Note: the PDK is modified. The flow below ran on IHP SG13G2 with a modified .lib file, in which the cells' delays, pin capacitances and power were randomly rescaled. The results are therefore not those of the original IHP SG13G2. The other PDK files (.lef, .gds, wire RC) are unchanged.

===== config.mk =====
export PLATFORM = ihp-sg13g2
export DESIGN_NAME = alu_operand_stage
export DESIGN_NICKNAME = d
export VERILOG_FILES = /design/src/rtl/alu_operand_stage.sv
export SDC_FILE = /design/constraint.sdc
export NUM_CORES = 1
export LEC_CHECK = 0
export BUFFER_PORTS_ARGS = -buffer_cell sg13g2_buf_2
export CORE_MARGIN = 20
export CORE_UTILIZATION = 42
export DETAILED_ROUTE_END_ITERATION = 16
export HOLD_SLACK_MARGIN = 0.15
export LIB_FILES = /design/modified/sg13g2_stdcell_typ_1p20V_25C.lib
export PLACE_DENSITY_LB_ADDON = 0.08
export SYNTH_ARGS = -nofsm -noshare
export SYNTH_HDL_FRONTEND = slang
export SYNTH_SLANG_ARGS = --single-unit
export TNS_END_PERCENT = 1

===== constraint.sdc =====
create_clock -name clk_i -period 5.6 [get_ports clk_i]
set_clock_uncertainty 0.15 [all_clocks]
set_input_delay 0.56 -clock clk_i [delete_from_list [all_inputs] [get_ports clk_i]]
set_output_delay 0.56 -clock clk_i [all_outputs]
set_load 0.01 [all_outputs]

===== src/rtl/alu_operand_stage.sv =====
// alu_operand_stage: execute-stage front end ahead of the ALU.
// Picks the A/B operands from register data, PC, immediate or constants.
// A single writeback source may override the register-file data.
// The selected operation then goes into a two-entry skid buffer with
// valid/ready handshakes on both sides. Nothing is computed here; the
// opcode and destination tag travel with the operands unchanged.
module alu_operand_stage #(
  parameter int XLEN    = 32,
  parameter int RADDR_W = 5
) (
  input  logic               clk_i,
  input  logic               rst_ni,
  input  logic               flush_i,
  input  logic               valid_i,
  output logic               ready_o,
  input  logic [XLEN-1:0]    rs1_data_i,
  input  logic [XLEN-1:0]    rs2_data_i,
  input  logic [RADDR_W-1:0] rs1_addr_i,
  input  logic [RADDR_W-1:0] rs2_addr_i,
  input  logic [XLEN-1:0]    imm_i,
  input  logic [XLEN-1:0]    pc_i,
  input  logic [1:0]         a_sel_i,
  input  logic [1:0]         b_sel_i,
  input  logic [4:0]         alu_op_i,
  input  logic [RADDR_W-1:0] rd_addr_i,
  input  logic               rd_we_i,
  input  logic               fwd_we_i,
  input  logic [RADDR_W-1:0] fwd_addr_i,
  input  logic [XLEN-1:0]    fwd_data_i,
  output logic               valid_o,
  input  logic               ready_i,
  output logic [XLEN-1:0]    alu_a_o,
  output logic [XLEN-1:0]    alu_b_o,
  output logic [4:0]         alu_op_o,
  output logic [RADDR_W-1:0] rd_addr_o,
  output logic               rd_we_o
);

  typedef struct packed {
    logic [XLEN-1:0]    a;
    logic [XLEN-1:0]    b;
    logic [4:0]         op;
    logic [RADDR_W-1:0] rd;
    logic               we;
  } entry_t;

  // EMPTY: nothing held; ONE: output entry valid; FULL: output and skid valid
  typedef enum logic [1:0] {
    EMPTY = 2'd0,
    ONE   = 2'd1,
    FULL  = 2'd2
  } state_t;

  state_t state_q, state_d;
  entry_t entry_p0;
  entry_t out_p1;
  entry_t skid_p1;
  logic   load_out;
  logic   load_skid;
  logic   move_skid;
  logic   accept;
  logic   pop;

  // Register x0 is hard-wired zero, so a writeback to it is never forwarded.
  function automatic logic [XLEN-1:0] bypass(input logic [XLEN-1:0]    rf_data,
                                              input logic [RADDR_W-1:0] src_addr);
    if (fwd_we_i && (fwd_addr_i == src_addr) && (src_addr != '0))
      return fwd_data_i;
    return rf_data;
  endfunction

  // Both handshake outputs decode the state register only, so ready_o has
  // no combinational dependence on ready_i.
  assign ready_o = (state_q != FULL);
  assign valid_o = (state_q != EMPTY);
  assign accept  = valid_i && ready_o;
  assign pop     = valid_o && ready_i;

  assign alu_a_o   = out_p1.a;
  assign alu_b_o   = out_p1.b;
  assign alu_op_o  = out_p1.op;
  assign rd_addr_o = out_p1.rd;
  assign rd_we_o   = out_p1.we;

  // ---- p0: operand selection with bypass, evaluated at capture time ----
  // Build the candidate entry from the current request.
  always_comb begin
    logic [XLEN-1:0] rs1_val;
    logic [XLEN-1:0] rs2_val;
    rs1_val = bypass(rs1_data_i, rs1_addr_i);
    rs2_val = bypass(rs2_data_i, rs2_addr_i);
    entry_p0 = '0;
    unique case (a_sel_i)
      2'd0:    entry_p0.a = rs1_val;
      2'd1:    entry_p0.a = pc_i;
      default: entry_p0.a = '0;
    endcase
    unique case (b_sel_i)
      2'd0:    entry_p0.b = rs2_val;
      2'd1:    entry_p0.b = imm_i;
      2'd2:    entry_p0.b = XLEN'(4);
      default: entry_p0.b = '0;
    endcase
    entry_p0.op = alu_op_i;
    entry_p0.rd = rd_addr_i;
    entry_p0.we = rd_we_i;
  end

  // Next state and load strobes for the two buffer entries; flush wins.
  always_comb begin
    state_d   = state_q;
    load_out  = 1'b0;
    load_skid = 1'b0;
    move_skid = 1'b0;
    if (flush_i) begin
      state_d = EMPTY;
    end else begin
      unique case (state_q)
        EMPTY: begin
          if (accept) begin
            state_d  = ONE;
            load_out = 1'b1;
          end
        end
        ONE: begin
          if (accept && pop) begin
            load_out = 1'b1;
          end else if (accept) begin
            state_d   = FULL;
            load_skid = 1'b1;
          end else if (pop) begin
            state_d = EMPTY;
          end
        end
        FULL: begin
          if (pop) begin
            state_d   = ONE;
            move_skid = 1'b1;
          end
        end
        default: state_d = EMPTY;
      endcase
    end
  end

  // State register.
  always_ff @(posedge clk_i or negedge rst_ni) begin
    if (!rst_ni) state_q <= EMPTY;
    else         state_q <= state_d;
  end

  // ---- p1: output and skid entries, loaded only on capture or skid move ----
  // Payload registers; outputs read zero out of reset.
  always_ff @(posedge clk_i or negedge rst_ni) begin
    if (!rst_ni) begin
      out_p1  <= '0;
      skid_p1 <= '0;
    end else begin
      if (load_out)       out_p1 <= entry_p0;
      else if (move_skid) out_p1 <= skid_p1;
      if (load_skid)      skid_p1 <= entry_p0;
    end
  end

endmodule

===== ihp-sg13g2_excerpts/config.mk =====
# From ihp-sg13g2/config.mk (excerpt)
# A value set with ?= is a default, which the design's own settings replace.
export DONT_USE_CELLS += \
sg13g2_lgcp_1 \
sg13g2_sighold \
sg13g2_slgcp_1 \
sg13g2_dfrbp_2
export CORE_MARGIN ?= 17.5
export PLACE_DENSITY ?= 0.65
export MIN_ROUTING_LAYER    ?= Metal2
export MAX_ROUTING_LAYER    ?= Metal5

===== ihp-sg13g2_excerpts/tech.lef =====
# From ihp-sg13g2/lef/sg13g2_tech.lef (excerpt)
LAYER Metal1
  TYPE ROUTING ;
  DIRECTION HORIZONTAL ;
  PITCH 0.42 ;
  WIDTH 0.16 ;
END Metal1
LAYER Metal2
  TYPE ROUTING ;
  DIRECTION VERTICAL ;
  PITCH 0.48 ;
  WIDTH 0.20 ;
END Metal2
LAYER Metal3
  TYPE ROUTING ;
  DIRECTION HORIZONTAL ;
  PITCH 0.42 ;
  WIDTH 0.20 ;
END Metal3
LAYER Metal4
  TYPE ROUTING ;
  DIRECTION VERTICAL ;
  PITCH 0.48 ;
  WIDTH 0.20 ;
END Metal4
LAYER Metal5
  TYPE ROUTING ;
  DIRECTION HORIZONTAL ;
  PITCH 0.42 ;
  WIDTH 0.20 ;
END Metal5
# From ihp-sg13g2/lef/sg13g2_stdcell.lef (excerpt)
SITE CoreSite
  CLASS CORE ;
  SIZE 0.48 BY 3.78 ;
END CoreSite

===== ihp-sg13g2_excerpts/setRC.tcl =====
# From ihp-sg13g2/setRC.tcl (excerpt)
# Resistance in kohm and capacitance in pF, per um of wire. Final timing uses extracted values instead.
set_layer_rc -layer Metal2 -resistance 2.53519E-03 -capacitance 1.69121E-04
set_layer_rc -layer Metal3 -resistance 1.54329E-03 -capacitance 1.82832E-04
set_layer_rc -layer Metal4 -resistance 6.31424E-04 -capacitance 1.66454E-04
set_layer_rc -layer Metal5 -resistance 6.84051E-04 -capacitance 8.57431E-05
set_wire_rc -signal -resistance 2.07259E-03 -capacitance 1.73072E-04
set_wire_rc -clock -resistance 2.48603E-03 -capacitance 1.44812E-04

===== ihp-sg13g2_excerpts/modified/cells.lib =====
/* modified .lib: these are not the original PDK's values */
/* Excerpt of the modified library that the flow read. Cells: for some kinds of gate, the type with
   the most instances after synthesis (run 1). Some cells of the worst setup path after layout (run
   1) are included. Delay tables are given for some arcs of that path, cut to the rows and columns
   near its slews and loads. Of an arc's conditions, only those that set its delay on the path are
   kept. Further tables are examples, with their first few index points only. Everything else is
   left out. */
/* /design/modified/sg13g2_stdcell_typ_1p20V_25C.lib (modified) */
library (sg13g2_stdcell_typ_1p20V_25C) {
  delay_model : table_lookup;
  capacitive_load_unit (1,pf);
  leakage_power_unit : "1pW";
  time_unit : "1ns";
  voltage_unit : "1V";
  nom_voltage : 1.2;
  power_lut_template (POWER_7x7ds1) {
    variable_1 : input_transition_time;
    variable_2 : total_output_net_capacitance;
  }
  lu_table_template (TIMING_DELAY_7x7ds1) {
    variable_1 : input_net_transition;
    variable_2 : total_output_net_capacitance;
  }
  power_lut_template (passive_POWER_7x1ds1) {
    variable_1 : input_transition_time;
  }
  cell (sg13g2_a221oi_1) {
    area : 14.5152;
    cell_leakage_power : 205.213;
    pin (Y) {
      direction : "output";
      function : "!((A1*A2)+(B1*B2)+C1)";
      timing () {
        related_pin : "A1";
        timing_sense : negative_unate;
        timing_type : combinational;
        cell_rise (TIMING_DELAY_7x7ds1) {
          index_1 ("0.0186, 0.0966");
          index_2 ("0.001, 0.0234");
          values ( \
            "0.196494, 0.565524", \
            "0.248652, 0.621552" \
          );
        }
      }
      internal_power () {
        related_pin : "C1";
        rise_power (POWER_7x7ds1) {
          index_1 ("0.0186, 0.0966");
          index_2 ("0.001, 0.0234, 0.039");
          values ( \
            "0.00261791, 0.0028374, 0.00283814", \
            "0.00251726, 0.00266953, 0.00269382" \
          );
        }
      }
    }
    pin (A1) {
      direction : "input";
      capacitance : 0.0026699;
    }
    pin (A2) {
      direction : "input";
      capacitance : 0.00270222;
    }
    pin (B1) {
      direction : "input";
      capacitance : 0.00263208;
    }
    pin (B2) {
      direction : "input";
      capacitance : 0.00271853;
    }
    pin (C1) {
      direction : "input";
      capacitance : 0.00257031;
    }
  }
  cell (sg13g2_and2_1) {
    area : 9.072;
    cell_leakage_power : 118.345;
    pin (X) {
      direction : "output";
      function : "(A*B)";
      timing () {
        related_pin : "A";
        timing_sense : positive_unate;
        timing_type : combinational;
        cell_rise (TIMING_DELAY_7x7ds1) {
          index_1 ("0.0186, 0.0966");
          index_2 ("0.001, 0.0234");
          values ( \
            "0.0709383, 0.144538", \
            "0.105381, 0.180022" \
          );
        }
      }
    }
    pin (A) {
      direction : "input";
      capacitance : 0.0020849;
    }
    pin (B) {
      direction : "input";
      capacitance : 0.00207962;
    }
  }
  cell (sg13g2_buf_1) {
    area : 7.2576;
    cell_leakage_power : 116.936;
    pin (X) {
      direction : "output";
      function : "A";
      timing () {
        related_pin : "A";
        timing_sense : positive_unate;
        timing_type : combinational;
        cell_rise (TIMING_DELAY_7x7ds1) {
          index_1 ("0.174, 0.3294, 0.6408, 1.263, 2.5074");
          index_2 ("0.0234, 0.039");
          values ( \
            "0.322772, 0.405108", \
            "0.383111, 0.465292", \
            "0.470625, 0.552101", \
            "0.595675, 0.677004", \
            "0.768601, 0.857077" \
          );
        }
      }
    }
    pin (A) {
      direction : "input";
      capacitance : 0.00215022;
    }
  }
  cell (sg13g2_buf_2) {
    area : 9.072;
    pin (X) {
      direction : "output";
      function : "A";
      timing () {
        related_pin : "A";
        timing_sense : positive_unate;
        timing_type : combinational;
        cell_fall (TIMING_DELAY_7x7ds1) {
          index_1 ("0.0186, 0.0966");
          index_2 ("0.001, 0.0468, 0.078");
          values ( \
            "0.11538, 0.231654, 0.298064", \
            "0.183951, 0.302682, 0.369253" \
          );
        }
      }
    }
    pin (A) {
      direction : "input";
      capacitance : 0.0024883;
    }
  }
  cell (sg13g2_dfrbpq_1) {
    area : 48.9888;
    cell_leakage_power : 903.613;
    pin (Q) {
      direction : "output";
      function : "IQ";
      timing () {
        related_pin : "CLK";
        timing_sense : non_unate;
        timing_type : rising_edge;
        cell_rise (TIMING_DELAY_7x7ds1) {
          index_1 ("0.0186, 0.0966");
          index_2 ("0.001, 0.0234");
          values ( \
            "0.186011, 0.263652", \
            "0.230721, 0.309045" \
          );
        }
      }
    }
    pin (CLK) {
      direction : "input";
      capacitance : 0.00188338;
      internal_power () {
        rise_power (passive_POWER_7x1ds1) {
          index_1 ("0.0186, 0.0966, 0.174");
          values ( \
            "0.00762229, 0.00735574, 0.00737396" \
          );
        }
      }
    }
    pin (D) {
      direction : "input";
      capacitance : 0.000965342;
    }
    pin (RESET_B) {
      direction : "input";
      capacitance : 0.00345893;
    }
    ff (IQ,IQN) {
      clear : "RESET_B'";
      clocked_on : "CLK";
      next_state : "D";
    }
  }
  cell (sg13g2_dlygate4sd3_1) {
    area : 16.3296;
    pin (X) {
      direction : "output";
      function : "A";
      timing () {
        related_pin : "A";
        timing_sense : positive_unate;
        timing_type : combinational;
        cell_fall (TIMING_DELAY_7x7ds1) {
          index_1 ("0.0186, 0.0966");
          index_2 ("0.001, 0.0234");
          values ( \
            "0.678378, 0.826028", \
            "0.759922, 0.907527" \
          );
        }
      }
    }
    pin (A) {
      direction : "input";
      capacitance : 0.00142666;
    }
  }
  cell (sg13g2_inv_1) {
    area : 5.4432;
    cell_leakage_power : 72.4537;
    pin (Y) {
      direction : "output";
      function : "!(A)";
      timing () {
        related_pin : "A";
        timing_sense : negative_unate;
        timing_type : combinational;
        cell_rise (TIMING_DELAY_7x7ds1) {
          index_1 ("0.0186, 0.0966, 0.174");
          index_2 ("0.001, 0.0234");
          values ( \
            "0.0281736, 0.116309", \
            "0.0545718, 0.174509", \
            "0.0677592, 0.220611" \
          );
        }
      }
    }
    pin (A) {
      direction : "input";
      capacitance : 0.00237998;
    }
  }
  cell (sg13g2_mux2_1) {
    area : 18.144;
    cell_leakage_power : 344.875;
    pin (X) {
      direction : "output";
      function : "(!S*A0)+(S*A1)";
      timing () {
        related_pin : "A0";
        timing_sense : positive_unate;
        timing_type : combinational;
        cell_rise (TIMING_DELAY_7x7ds1) {
          index_1 ("0.0186, 0.0966, 0.174");
          index_2 ("0.001, 0.0234, 0.039");
          values ( \
            "0.0832059, 0.157582, 0.204333", \
            "0.120608, 0.195335, 0.242187", \
            "0.14606, 0.221728, 0.26873" \
          );
        }
      }
    }
    pin (A0) {
      direction : "input";
      capacitance : 0.00278055;
    }
    pin (A1) {
      direction : "input";
      capacitance : 0.00288461;
    }
    pin (S) {
      direction : "input";
      capacitance : 0.00505031;
    }
  }
  cell (sg13g2_nand2_1) {
    area : 7.2576;
    cell_leakage_power : 79.6207;
    pin (Y) {
      direction : "output";
      function : "!(A*B)";
      timing () {
        related_pin : "B";
        timing_sense : negative_unate;
        timing_type : combinational;
        cell_fall (TIMING_DELAY_7x7ds1) {
          index_1 ("0.174, 0.3294");
          index_2 ("0.001, 0.0234");
          values ( \
            "0.0806286, 0.214031", \
            "0.100643, 0.269869" \
          );
        }
      }
    }
    pin (A) {
      direction : "input";
      capacitance : 0.00213559;
    }
    pin (B) {
      direction : "input";
      capacitance : 0.00220381;
    }
  }
  cell (sg13g2_nor2_1) {
    area : 7.2576;
    cell_leakage_power : 150.092;
    pin (Y) {
      direction : "output";
      function : "!(A+B)";
    }
    pin (A) {
      direction : "input";
      capacitance : 0.00215888;
    }
    pin (B) {
      direction : "input";
      capacitance : 0.00207253;
    }
  }
  cell (sg13g2_nor3_1) {
    area : 9.072;
    pin (Y) {
      direction : "output";
      function : "!(A+B+C)";
      timing () {
        related_pin : "B";
        timing_sense : negative_unate;
        timing_type : combinational;
        cell_rise (TIMING_DELAY_7x7ds1) {
          index_1 ("0.0966, 0.174");
          index_2 ("0.039, 0.0648");
          values ( \
            "0.802288, 1.21801", \
            "0.850717, 1.26717" \
          );
        }
      }
    }
    pin (A) {
      direction : "input";
      capacitance : 0.0021378;
    }
    pin (B) {
      direction : "input";
      capacitance : 0.0021458;
    }
    pin (C) {
      direction : "input";
      capacitance : 0.00205812;
    }
  }
  cell (sg13g2_o21ai_1) {
    area : 9.072;
    cell_leakage_power : 116.509;
    pin (Y) {
      direction : "output";
      function : "!((A1+A2)*B1)";
      timing () {
        related_pin : "B1";
        timing_sense : negative_unate;
        timing_type : combinational;
        when : "(!A1 * A2)";
        cell_fall (TIMING_DELAY_7x7ds1) {
          index_1 ("0.0186, 0.0966, 0.174");
          index_2 ("0.001, 0.0234, 0.039");
          values ( \
            "0.0320591, 0.131692, 0.199169", \
            "0.0538846, 0.17315, 0.241643", \
            "0.0654743, 0.208591, 0.28173" \
          );
        }
      }
      internal_power () {
        related_pin : "B1";
        rise_power (POWER_7x7ds1) {
          index_1 ("0.0186, 0.0966, 0.174");
          index_2 ("0.001, 0.0234");
          values ( \
            "0.00136365, 0.00177718", \
            "0.00124016, 0.00158713", \
            "0.00135955, 0.00147065" \
          );
        }
      }
    }
    pin (A1) {
      direction : "input";
      capacitance : 0.00259609;
    }
    pin (A2) {
      direction : "input";
      capacitance : 0.00257226;
    }
    pin (B1) {
      direction : "input";
      capacitance : 0.00247142;
    }
  }
  cell (sg13g2_or2_1) {
    area : 9.072;
    cell_leakage_power : 204.513;
    pin (X) {
      direction : "output";
      function : "(A+B)";
      timing () {
        related_pin : "A";
        timing_sense : positive_unate;
        timing_type : combinational;
        cell_rise (TIMING_DELAY_7x7ds1) {
          index_1 ("0.0186, 0.0966, 0.174");
          index_2 ("0.001, 0.0234, 0.039");
          values ( \
            "0.0822954, 0.178618, 0.24203", \
            "0.136554, 0.233641, 0.29713", \
            "0.171546, 0.269901, 0.333331" \
          );
        }
      }
    }
    pin (A) {
      direction : "input";
      capacitance : 0.00185156;
    }
    pin (B) {
      direction : "input";
      capacitance : 0.00172284;
    }
  }
  cell (sg13g2_xor2_1) {
    area : 14.5152;
    cell_leakage_power : 290.163;
    pin (X) {
      direction : "output";
      function : "(A^B)";
      timing () {
        related_pin : "A";
        timing_sense : non_unate;
        timing_type : combinational;
        cell_rise (TIMING_DELAY_7x7ds1) {
          index_1 ("0.0186, 0.0966");
          index_2 ("0.001, 0.0234, 0.039");
          values ( \
            "0.11158, 0.362267, 0.533963", \
            "0.165945, 0.425157, 0.597411" \
          );
        }
      }
    }
    pin (A) {
      direction : "input";
      capacitance : 0.00459622;
    }
    pin (B) {
      direction : "input";
      capacitance : 0.00410849;
    }
  }
}

(results with the modified .lib)
# [Word-level counts from Yosys, hierarchy flattened]
# Index checks and enable logic that the tools add are counted.
[totals] out_inout_bits=77 reg_bits=152 word_cells=65
[classes] n_reduce_logical=15 n_eq_ne=12 n_mux=27
[op_table] cell="$mux 75" n=2
[op_table] cell="$mux 32" n=4
[op_table] cell="$pmux 32 s3" n=1
[op_table] cell="$pmux 32 s2" n=1
[op_table] cell="$mux 2" n=6
[op_table] cell="$mux 1" n=11
[op_table] cell="$eq 5x5->1" n=2
[op_table] cell="$reduce_bool 5->1" n=2
[op_table] cell="$ne 3x3->1 const B" n=3
[op_table] cell="$logic_and 1x1->1" n=7
[op_table] cell="$eq 2x1->1 const B" n=3
[op_table] cell="$logic_not 2->1" n=3
[op_table] cell="$pmux 2 s3" n=1
[op_table] cell="$eq 2x2->1 const B" n=2
[op_table] cell="$ne 4x4->1 const B" n=1
[op_table] cell="$reduce_and 4->1" n=1
[op_table] cell="$reduce_bool 2->1" n=2
[op_table] cell="$ne 2x2->1 const B" n=1
[op_table] cell="$pmux 1 s2" n=1

# [Logic depth before layout (Yosys ltp)]
# Gate-level depths: netlist (run 1).
[logic_depth] depth_word=7 depth_mapped=8 ltp_nobuf=5

# [Least setup slack after synthesis (run 1)]
# No wires, ideal clock.
[synth_timing] kind="input-to-reg" startpoint="in fwd_addr_i[0]" endpoint="reg out_p1 (netlist bit alu_a_o[11])" t_arrival_ns=2.003 stages=8 n_path_buf=3 setup_time_ns=0.157 setup_slack_ns=3.290 required_time_ns=5.293 cell_sequence="xor2_1 -> buf_4 -> nand3b_1 -> nor4_2 -> buf_8 -> buf_16 -> a221oi_1 -> o21ai_1"
[synth_between] elab_chain_len=7
[synth_rtl] item="from (decl)" line="28" source="input logic [RADDR_W-1:0] fwd_addr_i,"
[synth_rtl] item="$eq 5x5->1" line="67" source="if (fwd_we_i && (fwd_addr_i == src_addr) && (src_addr != '0))"
[synth_rtl] item="$logic_and 1x1->1 (2 in a row)" line="67"
[synth_rtl] item="$mux 1" line="67"
[synth_rtl] item="$mux 32" line="69" source="return rf_data;"
[synth_rtl] item="$pmux 32 s2" line="93" source="unique case (a_sel_i)"
[synth_rtl] item="$mux 75" line="159" source="if (load_out) out_p1 <= entry_p0;"
[synth_rtl] item="to (signal assigned)" line="159"
[synth_rtl] item="to (signal assigned)" line="160" source="else if (move_skid) out_p1 <= skid_p1;"
[synth_rtl] item="to (decl)" line="56" source="entry_t out_p1;"
# No other way between the ends.
# A chain may end at the register's enable or synchronous reset.

# [Worst setup path after layout (run 1)]
[layout_timing] startpoint="in flush_i" endpoint="reg skid_p1[12] in the netlist's numbering"
[layout_between] elab_chain_len=1
[layout_rtl] item="from (decl)" line="13" source="input logic flush_i,"
[layout_rtl] item="$mux 1" line="115" source="if (flush_i) begin"
[layout_rtl] item="to (signal assigned)" line="161" source="if (load_skid) skid_p1 <= entry_p0;"
[layout_rtl] item="to (decl)" line="57" source="entry_t skid_p1;"
# No other way between the ends.

# [The excerpt's cells in the synthesized netlist (run 1)]
[synth_cell_usage] lib_cell="o21ai_1" n=191 total_area_um2=1732.8
[synth_cell_usage] lib_cell="dfrbpq_1" n=152 total_area_um2=7446.3
[synth_cell_usage] lib_cell="nand2_1" n=124 total_area_um2=899.9
[synth_cell_usage] lib_cell="nor2_1" n=77 total_area_um2=558.8
[synth_cell_usage] lib_cell="a221oi_1" n=66 total_area_um2=958.0
[synth_cell_usage] lib_cell="buf_1" n=52 total_area_um2=377.4
[synth_cell_usage] lib_cell="inv_1" n=31 total_area_um2=168.7
[synth_cell_usage] lib_cell="mux2_1" n=29 total_area_um2=526.2
[synth_cell_usage] lib_cell="and2_1" n=27 total_area_um2=244.9
[synth_cell_usage] lib_cell="buf_2" n=23 total_area_um2=208.7
[synth_cell_usage] lib_cell="xor2_1" n=5 total_area_um2=72.6
[synth_cell_usage] lib_cell="or2_1" n=4 total_area_um2=36.3
[synth_cell_usage] lib_cell="nor3_1" n=2 total_area_um2=18.1
[synth_cell_usage] lib_cell="other types (19)" n=183 total_area_um2=2164.2
[synth_cell_usage] lib_cell="total" n=966 total_area_um2=15413.0

# [Slew, load and delay along the final worst setup path (run 1)]
# Extracted parasitics: loads include the wires, and delays are computed at the effective capacitance, not at the whole load.
[layout_launch] kind="input-to-reg" port_arrival_ns=0.5600
[layout_arcs] lib_cell="dlygate4sd3_1" pins="A->X" edges="fall->fall" wire_delay_in_ns=0.0000 input_transition_ns=0.0001 fanout=1 load_pF=0.0028 cell_delay_ns=0.6710 t_out_ns=1.2310
[layout_arcs] lib_cell="buf_2" pins="A->X" edges="fall->fall" wire_delay_in_ns=0.0000 input_transition_ns=0.0689 fanout=7 load_pF=0.0283 cell_delay_ns=0.2294 t_out_ns=1.4604
[layout_arcs] lib_cell="nor3_1" pins="B->Y" edges="fall->rise" wire_delay_in_ns=0.0006 input_transition_ns=0.1057 fanout=8 load_pF=0.0509 cell_delay_ns=0.9988 t_out_ns=2.4599
[layout_arcs] lib_cell="buf_1" pins="A->X" edges="rise->rise" wire_delay_in_ns=0.0020 input_transition_ns=1.1953 fanout=7 load_pF=0.0301 cell_delay_ns=0.6167 t_out_ns=3.0786
[layout_arcs] lib_cell="buf_1" pins="A->X" edges="rise->rise" wire_delay_in_ns=0.0007 input_transition_ns=0.2629 fanout=8 load_pF=0.0296 cell_delay_ns=0.3900 t_out_ns=3.4693
[layout_arcs] lib_cell="buf_1" pins="A->X" edges="rise->rise" wire_delay_in_ns=0.0002 input_transition_ns=0.2414 fanout=7 load_pF=0.0289 cell_delay_ns=0.3774 t_out_ns=3.8469
[layout_arcs] lib_cell="nand2_1" pins="B->Y" edges="rise->fall" wire_delay_in_ns=0.0006 input_transition_ns=0.2354 fanout=1 load_pF=0.0035 cell_delay_ns=0.1048 t_out_ns=3.9523
[layout_arcs] lib_cell="o21ai_1" pins="B1->Y" edges="fall->rise" wire_delay_in_ns=0.0000 input_transition_ns=0.0624 fanout=1 load_pF=0.0032 cell_delay_ns=0.0505 t_out_ns=4.0028
[layout_arcs] lib_cell="o21ai_1" pins="B1->Y" edges="rise->fall" wire_delay_in_ns=0.0000 input_transition_ns=0.0964 fanout=1 load_pF=0.0049 cell_delay_ns=0.0744 t_out_ns=4.0772
[layout_arcs] lib_cell="dlygate4sd3_1" pins="A->X" edges="fall->fall" wire_delay_in_ns=0.0000 input_transition_ns=0.0739 fanout=1 load_pF=0.0052 cell_delay_ns=0.7640 t_out_ns=4.8413
[layout_capture] t_arrival_ns=4.8414 required_time_ns=6.0719 setup_slack_ns=1.2305

(results with the modified .lib)
==> out/qor.yml, run 1 <==
violations: "max-fanout violations"
track_usage_pct: 11.50
synthMuxAreaShare_pct: 3.414
synth_comb_area_leader: "compound AO/OA/AOI/OAI gates"
crit_required_ns: 6.07
r2r_slack_ns: 1.57
drv_fanout: 1
preCtsSetupSlack_ns: 1.944
power.leakage_nw: 1232
p_sw_share_pct: 22.05
cp-start-kind: "input pin"
routed.top_layer: "Metal4"
grt_pass1_vias: 9871
hold_violations: 0
num_io_pins: 273
layout-drive-gt1-share_pct: 21.09
final_util_pct: 64.43
viasPerCell: 6.062
wl_metal3_um: 22220
wl_metal2_um: 23550
rsz0062_at_grt: "false"
powerDensity_nw_per_um2: 127.2
drc: 0
syn_area_per_cell_um2: 15.96
vias: 9341
hold_class: "input pin to flop"
die_area_um2: 53630
dp.cells: 1280
cts_tree: "done"
syn_inst: 966
drt_iter0_markers: 567
die_x_um: 231.6
clockBufferDepth: 3
yosys.area_share.simple_pct: 16.39
tns_ns: 0
intPower_mw: 2.260
wl_um: 47170
grt_max_degree: 17
cp_max_fo: 8
clk_pin_slew_ns: 0.05
cp.arrival_ns: 4.84
die_y_um: 231.6
pwr-share-clk_pct: 38.4
cts_root_buffer: "buf_8"
yosys_warnings: 1
grt_antenna_before_repair: 0
max_freq_ghz: 0.2289
wl_metal4_um: 1395
setup_ws_ns: 1.231
grt_overflow_total: 0
grt_pass1_wl_um: 71020
multi_input_area_um2: 6820
wire_per_inst_um: 30.61
synth_xor_area_share_pct: 0.8476
ys_ff_latch: 152
antenna_left: 0
p_seq_share_pct: 44.0
start_util_pct: 43.56
status: "finished, violations left"
combPwrFrac_pct: 17.6
hpwlAfterDp_um: 36220
maxCapViolations: 0
fin_crit_ns: 4.369
synthToLayoutAreaGrowth_pct: 47.89
power_switching_mw: 0.6395
min_period_over_period_pct: 78.03
n_tap_cell: 0
slew_headroom_pct: 52.33
cts.sinks: 152
place_congestion: 0.6110
crit_path_end_kind: "flop"
port_buffers: 272
cts_htree_levels: 5
core_um2: 35380
seq_area_um2: 7446
diodes: 0
syn-num-nets: 1162
ys_types: 32
vdd.ir_drop.worst_uv: 2055
fin_cells: 1541
ys_seq_area_share_pct: 48.31
first_pass_iters: 4
clk_latency_ns: 0.78
nets: 1731
slew_violations: 0
critPathKind: "input pin to flop"
cts_buffers: 49
synth_compound_area_share_pct: 23.59
worstMarginPinSlew_ns: 1.195
timing.hold.ws_ns: 0.1619
setup_violations: 0
cts_setup_buffers: 0
rows: 49
fillers: 1804
synthesis.area_um2: 15420
[worst max-delay path, cell delays in order]
cell and delay (ns):
dlygate4sd3_1 0.67, buf_2 0.23, nor3_1 1.00, buf_1 0.62, buf_1 0.39, buf_1 0.38, nand2_1 0.10, o21ai_1 0.05
o21ai_1 0.07, dlygate4sd3_1 0.76
[layout make-up]
cell class / count / share of cell area, %
sequential: 152 / 32.66
multi-input combinational: 687 / 29.92
timing repair buffer: 614 / 29.83
clock buffer: 57 / 6.852
inverter: 31 / 0.7402
[per-stage QoR]
step                      instance area [um2]  power [mW]
final                                   22800       2.900
after CTS                               22800       2.895
after global placement                  17900       1.646
after global routing                    22800       3.023
after floorplan                         15420       1.446
after detailed placement                17900       1.653
[state kept, by name (all words and copies together), names as in the netlist]
name / count
skid_p1: 75
alu_a_o: 32
alu_b_o: 32
alu_op_o: 5
state_q: 2
rd_addr_o: 5
rd_we_o: 1
[placed cells by master, fill, tap and decap left out, drive strengths merged, types with 4 or more instances in the layout]
cell,n
and4,23
mux2,29
and2,27
o21ai,191
xnor2,4
buf,467
dfrbpq,152
nor2b,29
dlygate4sd3,204
a221oi,66
inv,31
a22oi,57
nand2,124
a21oi,34
xor2,5
or2,4
nor2,78
[final timing paths]
check,from,endpoint,depth (start not counted)
min in group asynchronous,rst_ni,skid_p1[69],2
worst min-delay path,rs1_data_i[1],skid_p1[44],4
worst max register to register,state_q[0],skid_p1[12],9
worst max-delay path,flush_i,skid_p1[12],10
worst min register to register,alu_op_o[0],alu_op_o[0],2
max in group asynchronous,rst_ni,skid_p1[8],6
[what timing repair did]
action | 4_1_cts | 5_1_grt
gates resized for setup | 0 | 0
hold buffers | 204 | 0
hold endpoints to repair | 148 | 0
[power groups by stage]
stage,clock (mW),sequential (mW),combinational (mW)
floorplan,0,1.28,0.164
global placement,0,1.29,0.359
detailed placement,0,1.29,0.366
CTS,1.11,1.28,0.504
global route,1.17,1.29,0.563
finish,1.11,1.28,0.511
[cells in the mapped netlist]
cell | n | area share (%)
nor2b_1 | 29 | 1.7
xor2_1 | 5 | 0.47
and4_1 | 23 | 2.2
nand3_1 | 3 | 0.18
xnor2_1 | 4 | 0.38
nor2_2 | 1 | 0.071
nand2b_1 | 2 | 0.12
dfrbpq_1 | 152 | 48
nor3_1 | 2 | 0.12
buf_8 | 3 | 0.46
a22oi_1 | 57 | 4.0
o21ai_1 | 191 | 11
buf_16 | 2 | 0.59
a21oi_1 | 33 | 1.9
nand2_1 | 124 | 5.8
or4_1 | 1 | 0.094
buf_2 | 23 | 1.4
or2_1 | 4 | 0.24
mux2_1 | 29 | 3.4
nor2_1 | 77 | 3.6
and2_1 | 27 | 1.6
a221oi_1 | 66 | 6.2
nor3_2 | 1 | 0.11
nor4_2 | 1 | 0.14
nand3b_1 | 3 | 0.25
a21o_1 | 1 | 0.082
buf_1 | 52 | 2.4
inv_1 | 31 | 1.1
a21oi_2 | 1 | 0.094
buf_4 | 16 | 1.5
nor4_1 | 1 | 0.071
or3_1 | 1 | 0.082
[kinds of logic after synthesis]
logic type | after synthesis
mux | 29
buf+inv | 127
flops | 152
compound gates | 349
simple gates | 300
xor+xnor | 9
[layer usage]
| metal | vias up | global-route usage [%] |
|---|---|---|
| Metal5 | - | 0 |
| Metal4 | 0 | 0.2267 |
| Metal3 | 221 | 19.14 |
| Metal2 | 4394 | 27.51 |
| Metal1 | 4726 | - |
No activity file was read; power rests on OpenSTA's default activity.
==> run 2, diff against run 1 <==
Clock period 5.6 ns to 3.7 ns, I/O delays scaled along.
(results with the modified .lib)
==> out/qor.yml, run 2 (same netlist as run 1, synthesis figures left out) <==
placed_area_um2: 18020  # +0.64%
vias: 9478  # +1.5%
num_io_pins: 273  # unchanged
cts_buffers: 49  # unchanged
p_sw_share_pct: 22.19  # +0.15 points
cp_cell_sequence: "buf_2, xor2_1, nand3b_1, nor3_1, buf_1, mux2_1, dlygate4sd3_1, o21ai_1, dlygate4sd3_1"
setup_ws_ns: 0.2189  # -1.012 ns
combPwrFrac_pct: 18.2  # +0.6 points
crit_required_ns: 4.18  # -1.89 ns
final_util_pct: 66.09  # +1.7 points
cp-start-kind: "input pin"
clk_pin_slew_ns: 0.05  # about the same
clockBufferDepth: 3  # unchanged
max_stage_delay_ns: 0.76  # -0.24 ns
slew_headroom_pct: 78.62  # +26 points
start_util_pct: 43.56  # unchanged
p_total_mw: 4.435  # +53%
die_x_um: 231.6  # unchanged
drt_iter0_markers: 540  # -4.8%
layout_commonest_cell: "buf_2"
wire_per_inst_um: 29.97  # -2.1%
pwr-share-clk_pct: 38.3  # about the same
track_usage_pct: 11.54  # +0.039 points
path_common_cell: "dlygate4sd3_1"
grt_pass1_vias: 10033  # +1.6%
critPathKind: "input pin to flop"
crit_path_end_kind: "flop"
largest_reg_flops: 75  # unchanged
path_delay_family: "buffers and inverters"
preCtsSetupSlack_ns: 0.7455  # -1.199 ns
power_switching_mw: 0.9843  # +54%
power.leakage_nw: 1195  # -2.9%
grt_pass1_wl_um: 71550  # +0.74%
rows: 49  # unchanged
fin_crit_ns: 3.481
hold_class: "input pin to flop"
layout-drive-gt1-share_pct: 21.14  # +0.045 points
grt_max_degree: 17  # unchanged
tns_ns: 0  # unchanged
largest-register: "skid_p1"
grt_antenna_before_repair: 0  # unchanged
viasPerCell: 5.980  # -1.4%
drv_fanout: 1  # unchanged
place_congestion: 0.6185  # +1.2%
cts_htree_levels: 5  # unchanged
p_seq_share_pct: 43.5  # -0.5 points
drc: 0  # unchanged
rsz0062_at_grt: "false"
antenna_left: 0  # unchanged
final_cell_mix: "281 x buf_2, 231 x dlygate4sd3_1, 191 x o21ai_1"
cp_max_fo: 8  # unchanged
cts.sinks: 152  # unchanged
timing.hold.ws_ns: 0.1681  # +0.006142 ns
clk_latency_ns: 0.79  # about the same
max_freq_ghz: 0.2873
slew_violations: 0  # unchanged
cp.arrival_ns: 3.96  # -0.88 ns
first_pass_iters: 5  # +1
powerDensity_nw_per_um2: 189.7  # +49%
path_buf_inv: 4  # -2
fillers: 1781  # -1.3%
hold_violations: 0  # unchanged
dp.cells: 1294  # +1.1%
die_y_um: 231.6  # unchanged
diodes: 0  # unchanged
cts_root_buffer: "buf_8"
core_um2: 35380  # unchanged
synthToLayoutAreaGrowth_pct: 51.71
intPower_mw: 3.450  # +53%
maxCapViolations: 0  # unchanged
crit_slowest_cell: "dlygate4sd3_1"
worstMarginPinSlew_ns: 0.5361  # -0.6592 ns
status: "finished, violations left"
grt_overflow_total: 0  # unchanged
fin_cells: 1585  # +2.9%
hpwlAfterDp_um: 35470  # -2.1%
wl_um: 47500  # +0.71%
setup_violations: 0  # unchanged
min_period_over_period_pct: 94.08
violations: "max-fanout violations"
cts_tree: "done"
die_area_um2: 53630  # unchanged
stdcell_area_um2: 23390  # +2.6%
port_buffers: 272  # unchanged
n_tap_cell: 0  # unchanged
nets: 1775  # +2.5%
vdd.ir_drop.worst_uv: 4734  # +130%
-- run 2: per-layer routing --
layer,track usage (%),wire [um],up-vias
Metal2,27.43,23970,4451
Metal5,0,0,-
Metal1,-,-,4813
Metal3,19.34,22280,214
Metal4,0.2186,1254,0
-- run 2: what timing repair did --
action	in CTS	in global routing
hold endpoints to repair	156	0
gates resized for setup	0	3
hold buffers	231	0
endpoints found under the setup margin	0	14
setup buffers	0	3
-- run 2: worst paths after layout --
check	endpoint	slack, ns	from	cells past startpoint
setup / recovery	alu_a_o[25]	0.22	fwd_addr_i[0]	9
max in group asynchronous	rd_we_o	1.48	rst_ni	5
hold / removal	alu_b_o[31]	0.17	fwd_we_i	5
hold reg to reg	rd_addr_o[3]	0.18	rd_addr_o[3]	2
min in group asynchronous	skid_p1[67]	0.60	rst_ni	2
setup reg to reg	alu_a_o[25]	0.36	state_q[1]	8
-- run 2: power by group through the flow --
stage / clock network, mW / logic (mW) / registers [mW]
floorplan: 0 / 0.249 / 1.94
global placement: 0 / 0.545 / 1.94
detailed placement: 0 / 0.553 / 1.95
CTS: 1.70 / 0.795 / 1.93
global route: 1.79 / 0.888 / 1.95
finish: 1.70 / 0.808 / 1.93
-- run 2: layout make-up --
cell class	instances	area, um2	area share (%)
inverters	31	168.7	0.7215
repair buffers	658	7381	31.56
clock buffers	57	1562	6.680
multi-input cells	687	6828	29.20
flip-flops and latches	152	7446	31.84
-- run 2: worst register-to-register path, stage delays in order, from the launching register on --
cell           delay (ns)
dfrbpq_1             0.26
nor2b_1              0.31
nand2_1              0.13
a21o_1               0.38
buf_2                0.36
buf_1                0.35
a221oi_1             0.40
o21ai_1              0.09
dlygate4sd3_1        0.75
==> run 3, diff against run 2 <==
Settings changed: MAX_ROUTING_LAYER from default to Metal4.
(results with the modified .lib)
==> out/qor.yml, run 3 (same netlist as run 1, synthesis figures left out) <==
status: "finished, violations left"
violations: "max-fanout violations"
die_y_um: 231.6  # unchanged
min_from: "rd_addr_o[3]"
fin_crit_ns: 3.474  # -0.007540 ns
path_buf_inv: 4  # unchanged
grt_max_degree: 17  # unchanged
rr_startpoint: "state_q[1]"
stdcell_area_um2: 23390  # unchanged
cp_cell_sequence: "buf_2, xor2_1, nand3b_1, nor3_1, buf_1, mux2_1, dlygate4sd3_1, o21ai_1, dlygate4sd3_1"
synthToLayoutAreaGrowth_pct: 51.71  # unchanged
cp-start-kind: "input pin"
cts_tree: "done"
wl_metal4_um: 1453  # +16%
vias: 9511  # +0.35%
rows: 49  # unchanged
core_um2: 35380  # unchanged
path_common_cell: "dlygate4sd3_1"
crit_slowest_cell: "dlygate4sd3_1"
hold_violations: 0  # unchanged
r2r_end: "alu_a_o[25]"
setup_violations: 0  # unchanged
placed_area_um2: 18020  # unchanged
max_stage_delay_ns: 0.77  # about the same
wl_metal2_um: 23770  # -0.82%
wl_um: 47400  # -0.21%
clk_pin_slew_ns: 0.05  # about the same
worst-path-stages: 9  # unchanged
grt_overflow_total: 0  # unchanged
num_io_pins: 273  # unchanged
rsz0062_at_grt: "false"
wl_metal3_um: 22170  # -0.45%
grt_pass1_wl_um: 71670  # +0.17%
preCtsSetupSlack_ns: 0.7455  # unchanged
layout-drive-gt1-share_pct: 21.14  # unchanged
wire_per_inst_um: 29.91  # -0.21%
cp.arrival_ns: 3.96  # about the same
path_delay_family: "buffers and inverters"
largest-register: "skid_p1"
track_usage_pct: 15.98  # +4.4 points
cp_max_fo: 8  # unchanged
slew_violations: 0  # unchanged
nets: 1775  # unchanged
max_freq_ghz: 0.2879  # +0.22%
die_area_um2: 53630  # unchanged
antenna_left: 0  # unchanged
powerDensity_nw_per_um2: 189.6  # about the same
viasPerCell: 6.001  # +0.35%
hold_depth: 2  # -3
first_pass_iters: 6  # +1
timing.hold.ws_ns: 0.1754  # +0.007363 ns
drc: 0  # unchanged
worstMarginPinSlew_ns: 0.5306  # -0.005485 ns
place_congestion: 0.7769  # +26%
cts_buffers: 49  # unchanged
start_util_pct: 43.56  # unchanged
crit_path_end_kind: "flop"
vdd.ir_drop.worst_uv: 4735  # about the same
die_x_um: 231.6  # unchanged
p_total_mw: 4.435  # about the same
layout_commonest_cell: "buf_2"
cts_htree_levels: 5  # unchanged
tns_ns: 0  # unchanged
drv_fanout: 1  # unchanged
largest_reg_flops: 75  # unchanged
maxCapViolations: 0  # unchanged
hpwlAfterDp_um: 35470  # unchanged
n_tap_cell: 0  # unchanged
grt_pass1_vias: 10087  # +0.54%
r2r_slack_ns: 0.36  # about the same
drt_iter0_markers: 518  # -4.1%
final_cell_mix: "281 x buf_2, 231 x dlygate4sd3_1, 191 x o21ai_1"
clk_latency_ns: 0.79  # about the same
slew_headroom_pct: 78.84  # +0.22 points
cts.sinks: 152  # unchanged
r2r_cells: 8  # unchanged
power.leakage_nw: 1195  # unchanged
crit_required_ns: 4.18  # about the same
fillers: 1781  # unchanged
grt_antenna_before_repair: 0  # unchanged
port_buffers: 272  # unchanged
setup_ws_ns: 0.2265  # +0.007540 ns
cts_root_buffer: "buf_8"
critPathKind: "input pin to flop"
hold_end: "rd_addr_o[3]"
min_period_over_period_pct: 93.88  # -0.20 points
hold_class: "flop to flop"
clockBufferDepth: 3  # unchanged
diodes: 0  # unchanged
==> run 3: worst max path at each step <==
stage | endpoint | startpoint | slack (ns)
after floorplan | alu_a_o[11] | fwd_addr_i[0] | 1.58
after global placement | skid_p1[23] | fwd_addr_i[2] | 0.81
after detailed placement | skid_p1[23] | fwd_addr_i[2] | 0.75
after CTS | alu_b_o[18] | fwd_addr_i[2] | 0.17
after global routing | skid_p1[53] | fwd_addr_i[0] | 0.05
final | skid_p1[53] | fwd_addr_i[0] | 0.23
==> run 3: final cells by class <==
type | instances | area [um2] | share of cell area [%]
clock buffer | 57 | 1562 | 6.680
inverter | 31 | 168.7 | 0.7215
multi-input combinational | 687 | 6828 | 29.20
sequential | 152 | 7446 | 31.84
timing repair buffer | 658 | 7381 | 31.56
==> run 3: per-layer routing <==
metal	share of wire, %	GRT usage [%]	up-vias
Metal5	0	-	-
Metal4	3.1	0.2186	0
Metal2	50	27.44	4475
Metal3	47	19.34	218
Metal1	-	-	4818
==> run 3: through the flow <==
stage,utilization (%),std cells
final,66.09,1585
after floorplan,-,966
after detailed placement,50.92,1294
after global placement,50.92,1294
after CTS,66.00,1582
after global routing,66.09,1585
==> run 3: timing repair <==
action / 4_1_cts / 5_1_grt
gates resized for setup: 0 / 3
setup buffers: 0 / 3
hold buffers: 231 / 0
setup endpoints to repair: 0 / 15
endpoints found under the hold margin: 156 / 0
==> run 3: worst register-to-register path: cells and delay by family (launching register included) <==
family                 cells  stage delay, ns
buffers and inverters      3            1.47
AOI/OAI and AO/OA          3            0.88
and+or+nand+nor            2            0.43
DFF                        1            0.26
==> run 3: power by group <==
| part | switching, mW | internal, mW |
|---|---|---|
| combinational | 0.342 | 0.465 |
| clock | 0.522 | 1.18 |
| sequential | 0.120 | 1.81 |
| total | 0.984 | 3.45 |
